--- src/rtl/axis_testpattern_checker_pkg.sv ---
// Shared definitions for the AXIS counter test pattern: sequence arithmetic,
// the backpressure LFSR polynomial and the checker state encoding.
package axis_tp_pkg;

  typedef enum logic [0:0] {
    SEARCH = 1'b0,
    LOCKED = 1'b1
  } tp_state_e;

  // Galois taps for x^16 + x^14 + x^13 + x^11 + 1, right-shifting form
  localparam logic [15:0] LFSR_POLY = 16'hB400;

  // The extra carry bit keeps x + incr from wrapping before the END comparison.
  function automatic logic [63:0] tp_next(input logic [63:0] x,
                                          input logic [63:0] start,
                                          input logic [63:0] stop,
                                          input logic [63:0] incr);
    logic [64:0] sum;
    sum = {1'b0, x} + {1'b0, incr};
    if (sum > {1'b0, stop}) begin
      return start;
    end else begin
      return sum[63:0];
    end
  endfunction

  function automatic logic tp_in_range(input logic [63:0] x,
                                       input logic [63:0] start,
                                       input logic [63:0] stop,
                                       input logic [63:0] incr);
    return (x >= start) && (x <= stop) && (((x - start) % incr) == 64'd0);
  endfunction

  function automatic logic [31:0] sat_inc32(input logic [31:0] c);
    if (c == 32'hFFFF_FFFF) begin
      return c;
    end else begin
      return c + 32'd1;
    end
  endfunction

endpackage

--- src/rtl/axis_testpattern_checker_lfsr16.sv ---
// Free-running 16-bit Galois LFSR used to throttle tready.
module lfsr16
  import axis_tp_pkg::*;
#(
  parameter logic [15:0] SEED = 16'hACE1
) (
  input  logic        clk,
  input  logic        rst_n,
  output logic [15:0] state
);

  logic [15:0] state_r;

  // advance one step every clock
  always_ff @(posedge clk or negedge rst_n) begin
    if (!rst_n) begin
      state_r <= SEED;
    end else if (state_r[0]) begin
      state_r <= (state_r >> 1) ^ LFSR_POLY;
    end else begin
      state_r <= state_r >> 1;
    end
  end

  assign state = state_r;

endmodule

--- config.mk ---
export PLATFORM = ihp-sg13g2
export DESIGN_NAME = lfsr16
export DESIGN_NICKNAME = d
export VERILOG_FILES = /design/src/rtl/axis_testpattern_checker_pkg.sv /design/src/rtl/axis_testpattern_checker_lfsr16.sv
export SDC_FILE = /design/constraint.sdc
export NUM_CORES = 1
export LEC_CHECK = 0
export BUFFER_PORTS_ARGS = -buffer_cell sg13g2_buf_2
export CAP_MARGIN = 30
export CORE_AREA = 30 30 93 96
export CTS_BUF_LIST = sg13g2_buf_8
export DETAILED_ROUTE_END_ITERATION = 16
export DIE_AREA = 0 0 123 126
export HOLD_SLACK_MARGIN = 0.12
export SLEW_MARGIN = 15
export SYNTH_ARGS = -nofsm -noshare
export SYNTH_HDL_FRONTEND = slang
export SYNTH_SLANG_ARGS = --single-unit
--- constraint.sdc ---
create_clock -name clk -period 0.8 [get_ports clk]
set_input_delay 0.16 -clock clk [delete_from_list [all_inputs] [get_ports clk]]
set_output_delay 0.16 -clock clk [all_outputs]
set_load 0.1 [all_outputs]
Word-level counts from Yosys, hierarchy flattened
Cells that the tools add are included.

Bits in registers: 16. Input port bits: 2. Output and inout bits: 16.

Multiplexer cells: 1. Bitwise operators: 1.

Operator list (number): two-way mux 16 bit (1); inverter 3 -> 4 bit (1).

Depth between registers and ports, before layout
Gate-level depths: netlist of the first run.

Word-level depth: 2. Depth in mapped cells: 1. Depth with buffers taken out: 1.

Worst setup path before layout of the first run
OpenSTA, ideal clock, no wires.

Path type: flip-flop to flip-flop. From: register state_r[14] (netlist: state[14]). To: register state_r[13] (netlist: state[13]). Setup time: 0.136 ns. Arrival: 0.631 ns. Required time: 0.664 ns. Path slack: 0.032 ns. Stages on the path, launching flop included: 2. Buffers on the path: 0. Path through: dfrbpq_1 xor2_1.

Longest elaborated chain between the ends: 2.

Ends and longest elaborated chain: start, declared (line axis_testpattern_checker_lfsr16.sv:12) `logic [15:0] state_r;`; start signal, assigned (line axis_testpattern_checker_lfsr16.sv:19) `state_r <= (state_r >> 1) ^ LFSR_POLY;`; start signal, assigned (line axis_testpattern_checker_lfsr16.sv:21) `state_r <= state_r >> 1;`; inverter 3 -> 4 bit (no line); two-way mux 16 bit (*) (line axis_testpattern_checker_lfsr16.sv:18) `end else if (state_r[0]) begin`.

Every way passes the cells marked *; elsewhere a longest branch is shown, timed or not.

Worst setup path after layout of the first run
From: register state_r[11] (netlist: state[11]). To: output state[11].

RTL lines: end, declared (line axis_testpattern_checker_lfsr16.sv:9) `output logic [15:0] state`.

No word-level cell between the ends.

==> metrics.csv, run 1 <==
metric;value;unit
timing.max_cap.violations;0;
nWellTaps;0;
relSlewSlack;91.1;%
ant_nets;0;
drt-initial-drc-count;3;
tightest_slew;222;ps
cts_buffers;5;
wl_metal4;0;um
cpPeakStageDelay;210;ps
cts_tree;built;
critPathCaptureType;primary output;
worst_slack;76.1;ps
cp.arrival;560;ps
ios;18;
detailed_place_hpwl;1.28;mm
ir_worst_vdd;4.48;mV
status;finished clean;
routed_wl;1.56;mm
wl_metal2;686;um
ys_ff_latch;16;
clock_path_buffers;2;
core-area;0.00401;sq mm
grt_use_total;1.62;%
cts_resized;0;
antenna_found_initial;0;
ys_warn_count;1;
crit_fanout;2;
dieHeight;126;um
drc_errors;0;
startpoint_type;flip-flop;
wl_per_cell;28.4;um
viasPerCell;4.60;
syn_nets;32;
drtPass1Iterations;3;
ys_seq_area_share;88.3;%
cts_hold_buf;0;
rsz0062_at_grt;no;
period_share;90.5;%
insertion_delay;130;ps
crit_required;640;ps
initial_core_util;22.1;%
synth_area;887;sq um
io_buffers;17;
fmax;1.38;GHz
setup_tns;0;ps
drv_slew;0;
skew;0.160;ps
pwr_density_cell;1420;mW/mm^2
syn_to_final_growth;35.2;%
grt_max_degree;9;
antenna_cells;0;
dieArea;0.0155;sq mm
vias;253;
leakagePower;184;nW
fin_nets;59;
finalSetupViolations;0;
cts_setup_buffers;0;
routabilityCongestion;0.518;
post-route-min-period;724;ps
synth_cell_type_count;4;
clk_pin_slew;20;ps
worstSetupPathType;reg -> out;
critPathSlowestCell;buf_2;
grt_pass1_wl;2.29;mm
largest_reg_flops;16;
avgSynthCellArea;29.6;sq um
synthCells;30;
drive_gt1_share;43.6;%
cts_sinks;16;
hold_viol;0;
dp_slack;214;ps
worstPathCellList;inv_1, buf_2;
grt-ovfl-total;0;
fp.dieW;123;um
h-tree-depth;2;
grt_pass1_vias;290;
worst_hold_path_type;reg -> reg;
cts-root-buf;buf_8;
wl_metal3;874;um
drv_fanout;0;
num-fill-cells;261;
fp-row-count;17;
[cell usage after synthesis (all sizes together)]
master | instances | area, sq um
xnor2 | 1 | 14.5
inv | 11 | 59.9
xor2 | 2 | 29.0
dfrbpq | 16 | 784
[worst paths after layout]
kind,end,from,cells after the start,slack [ps]
worst min register to register,state[3],state[4],0,200
max in group asynchronous,state[14],rst_n,2,380
min in group asynchronous,state[8],rst_n,1,270
worst max register to register,state[10],state[0],2,280
worst min-delay path,state[3],state[4],0,200
worst max-delay path,state[11],state[11],2,80
[cell families (layout without fill, tap and decap cells)]
group	Yosys count	after routing	synth area share (%)
flops	16	16	88.3
buf+inv	11	36	6.75
xor+xnor	3	3	4.91
[report_power, final]
| part | total [mW] | internal, mW | switching (mW) |
|---|---|---|---|
| Combinational | 0.0172 | 0.00662 | 0.0105 |
| Clock | 0.655 | 0.458 | 0.196 |
| Sequential | 1.03 | 1.03 | 0 |
| Total | 1.70 | 1.49 | 0.207 |
[routing by layer]
layer | up-vias | global-route usage (%) | part of all wire, %
Metal3 | 0 | 3.44 | 56
Metal1 | 148 | - | -
Metal4 | 0 | 0 | 0
Metal5 | - | 0 | 0
Metal2 | 105 | 2.93 | 44
[worst max-delay path: cells and delay by family, from the launching register on]
kind                   cells  cell delay (ps)
DFF                        1              190
buffers and inverters      2              240
[per-stage QoR]
| stage | utilization [%] | cell area [sq um] | hold slack (ps) | std cells | power [mW] |
|---|---|---|---|---|---|
| floorplan | - | 887 | 193 | 30 | 1.04 |
| global placement | 27.0 | 1080 | 196 | 50 | 1.05 |
| detailed placement | 27.0 | 1080 | 195 | 50 | 1.05 |
| CTS | 29.9 | 1200 | 202 | 55 | 1.72 |
| global route | 29.9 | 1200 | 203 | 55 | 1.75 |
| finish | 29.9 | 1200 | 200 | 55 | 1.70 |
[cell type report]
| class | count | area, sq um | share of cell area [%] |
|---|---|---|---|
| timing repair buffer | 20 | 194 | 16.2 |
| sequential | 16 | 784 | 65.4 |
| multi-input combinational | 3 | 43.5 | 3.63 |
| inverter | 11 | 59.9 | 4.99 |
| clock buffer | 5 | 118 | 9.83 |
[cell usage in the layout (no fill, tap or decap)]
cell and instances:
inv_1 11, dfrbpq_1 16, xnor2_1 1, buf_8 6, buf_2 18, buf_1 1, xor2_1 2
No activity file was read; power rests on OpenSTA's default activity.
==> inputs of run 2 (changes only) <==
- CELL_PAD_IN_SITES_DETAIL_PLACEMENT: unset -> 1
- CELL_PAD_IN_SITES_GLOBAL_PLACEMENT: unset -> 2
- GPL_ROUTABILITY_DRIVEN: unset -> 0
- PLACE_DENSITY_LB_ADDON: unset -> 0.1
==> run 2 against run 1 <==
Net effect:
- critical endpoint is now state[0]
- sequential power is essentially flat
- non-clock buffer count decreased by 1
- highest routed layer unchanged
- clock-buffer cell count is the same
- largest power group unchanged
- maximum frequency decreased by 1.1%
- die area unchanged
- clock power about the same
- clock skew rose by 1.2 ps
==> metrics.csv, run 2 (synthesized netlist as in run 1, its figures left out) <==
metric;value;unit
leakagePower;179;nW
grt_max_degree;9;
worstSetupStartpoint;state[0];
antenna_cells;0;
drv_slew;0;
insertion_delay;130;ps
rsz0062_at_grt;no;
routed_wl;1.71;mm
pwr_density_cell;1420;mW/mm^2
viasPerCell;4.93;
ios;18;
crit_required;640;ps
vias;266;
cts_buffers;5;
ant_nets;0;
relSlewSlack;91.1;%
drc_errors;0;
finalSetupViolations;0;
worst_hold_path_type;reg -> reg;
fp-row-count;17;
worst_slack;67.9;ps
post-route-min-period;732;ps
drive_gt1_share;42.6;%
antenna_found_initial;0;
core-area;0.00401;sq mm
drv_fanout;0;
nWellTaps;0;
cts_resized;1;
drt-initial-drc-count;1;
clk_pin_slew;20;ps
drtPass1Iterations;2;
grt_pass1_vias;324;
critPathCaptureType;primary output;
fmax;1.37;GHz
r2r_start;state[0];
grt-ovfl-total;0;
syn_to_final_growth;34.8;%
min-delay-start;state[2];
setup_tns;0;ps
fp.dieW;123;um
hold_viol;0;
cp.arrival;570;ps
h-tree-depth;2;
grt_pass1_wl;2.48;mm
dieArea;0.0155;sq mm
clock_path_buffers;2;
io_buffers;17;
grt_use_total;1.68;%
num-fill-cells;282;
startpoint_type;flip-flop;
cts_setup_buffers;0;
cts-root-buf;buf_8;
dp_slack;150;ps
fin_nets;58;
initial_core_util;22.1;%
period_share;91.5;%
detailed_place_hpwl;1.40;mm
wl_per_cell;31.6;um
largest_reg_flops;16;
worstSetupPathType;reg -> out;
power;1.70;mW
timing.max_cap.violations;0;
cts_tree;built;
cts_hold_buf;0;
tightest_slew;224;ps
skew;1.36;ps
ir_worst_vdd;4.89;mV
layout_common_cells;buf_2 (16), dfrbpq_1 (16), inv_1 (11), buf_8 (6), xor2_1 (2);
dieHeight;126;um
status;finished clean;
crit_fanout;5;
cts_sinks;16;
[run 2: cell count changes in the layout (fill, tap and decap cells not counted), sizes merged]
cell / before / now
buf: 25 / 24
[run 2: layer usage]
layer   global-route usage [%]  wire [um]  vias to the layer above  share of wire [%]
Metal5                       0          0                        -                  0
Metal3                    3.08        822                        0                 48
Metal2                    3.67        885                      119                 52
Metal4                       0          0                        0                  0
Metal1                       -          -                      147                  -
[run 2: per-stage QoR]
step	hold slack [ps]	instances	area (sq um)	utilization [%]
floorplan	193	30	887	-
global placement	195	49	1070	26.7
detailed placement	198	49	1070	26.7
CTS	205	54	1200	29.8
global route	206	54	1200	29.8
finish	203	54	1200	29.8
[run 2: path summary, 6_finish.rpt]
| path | slack (ps) | end | cells past startpoint |
|---|---|---|---|
| min in group asynchronous | 270 | state[9] | 1 |
| worst min-delay path | 200 | state[1] | 0 |
| worst max-delay path | 70 | state[0] | 2 |
| worst min register to register | 200 | state[1] | 0 |
| max in group asynchronous | 380 | state[0] | 2 |
| worst max register to register | 280 | state[12] | 1 |
[run 2: layout make-up]
| type | instances | area (sq um) | area share (%) |
|---|---|---|---|
| inverters | 11 | 59.9 | 5.01 |
| repair buffers | 19 | 191 | 15.9 |
| flip-flops and latches | 16 | 784 | 65.6 |
| multi-input cells | 3 | 43.5 | 3.64 |
| clock buffers | 5 | 118 | 9.86 |
[run 2: power by group]
part	internal [mW]	total, mW	switching, mW
Combinational	0.00662	0.0171	0.0104
Clock	0.458	0.656	0.198
Sequential	1.03	1.03	0
Total	1.49	1.70	0.209
[run 2: critical path, cell delays in order, from the launching register on]
cell and delay [ps]:
dfrbpq_1 220, inv_1 50, buf_4 160
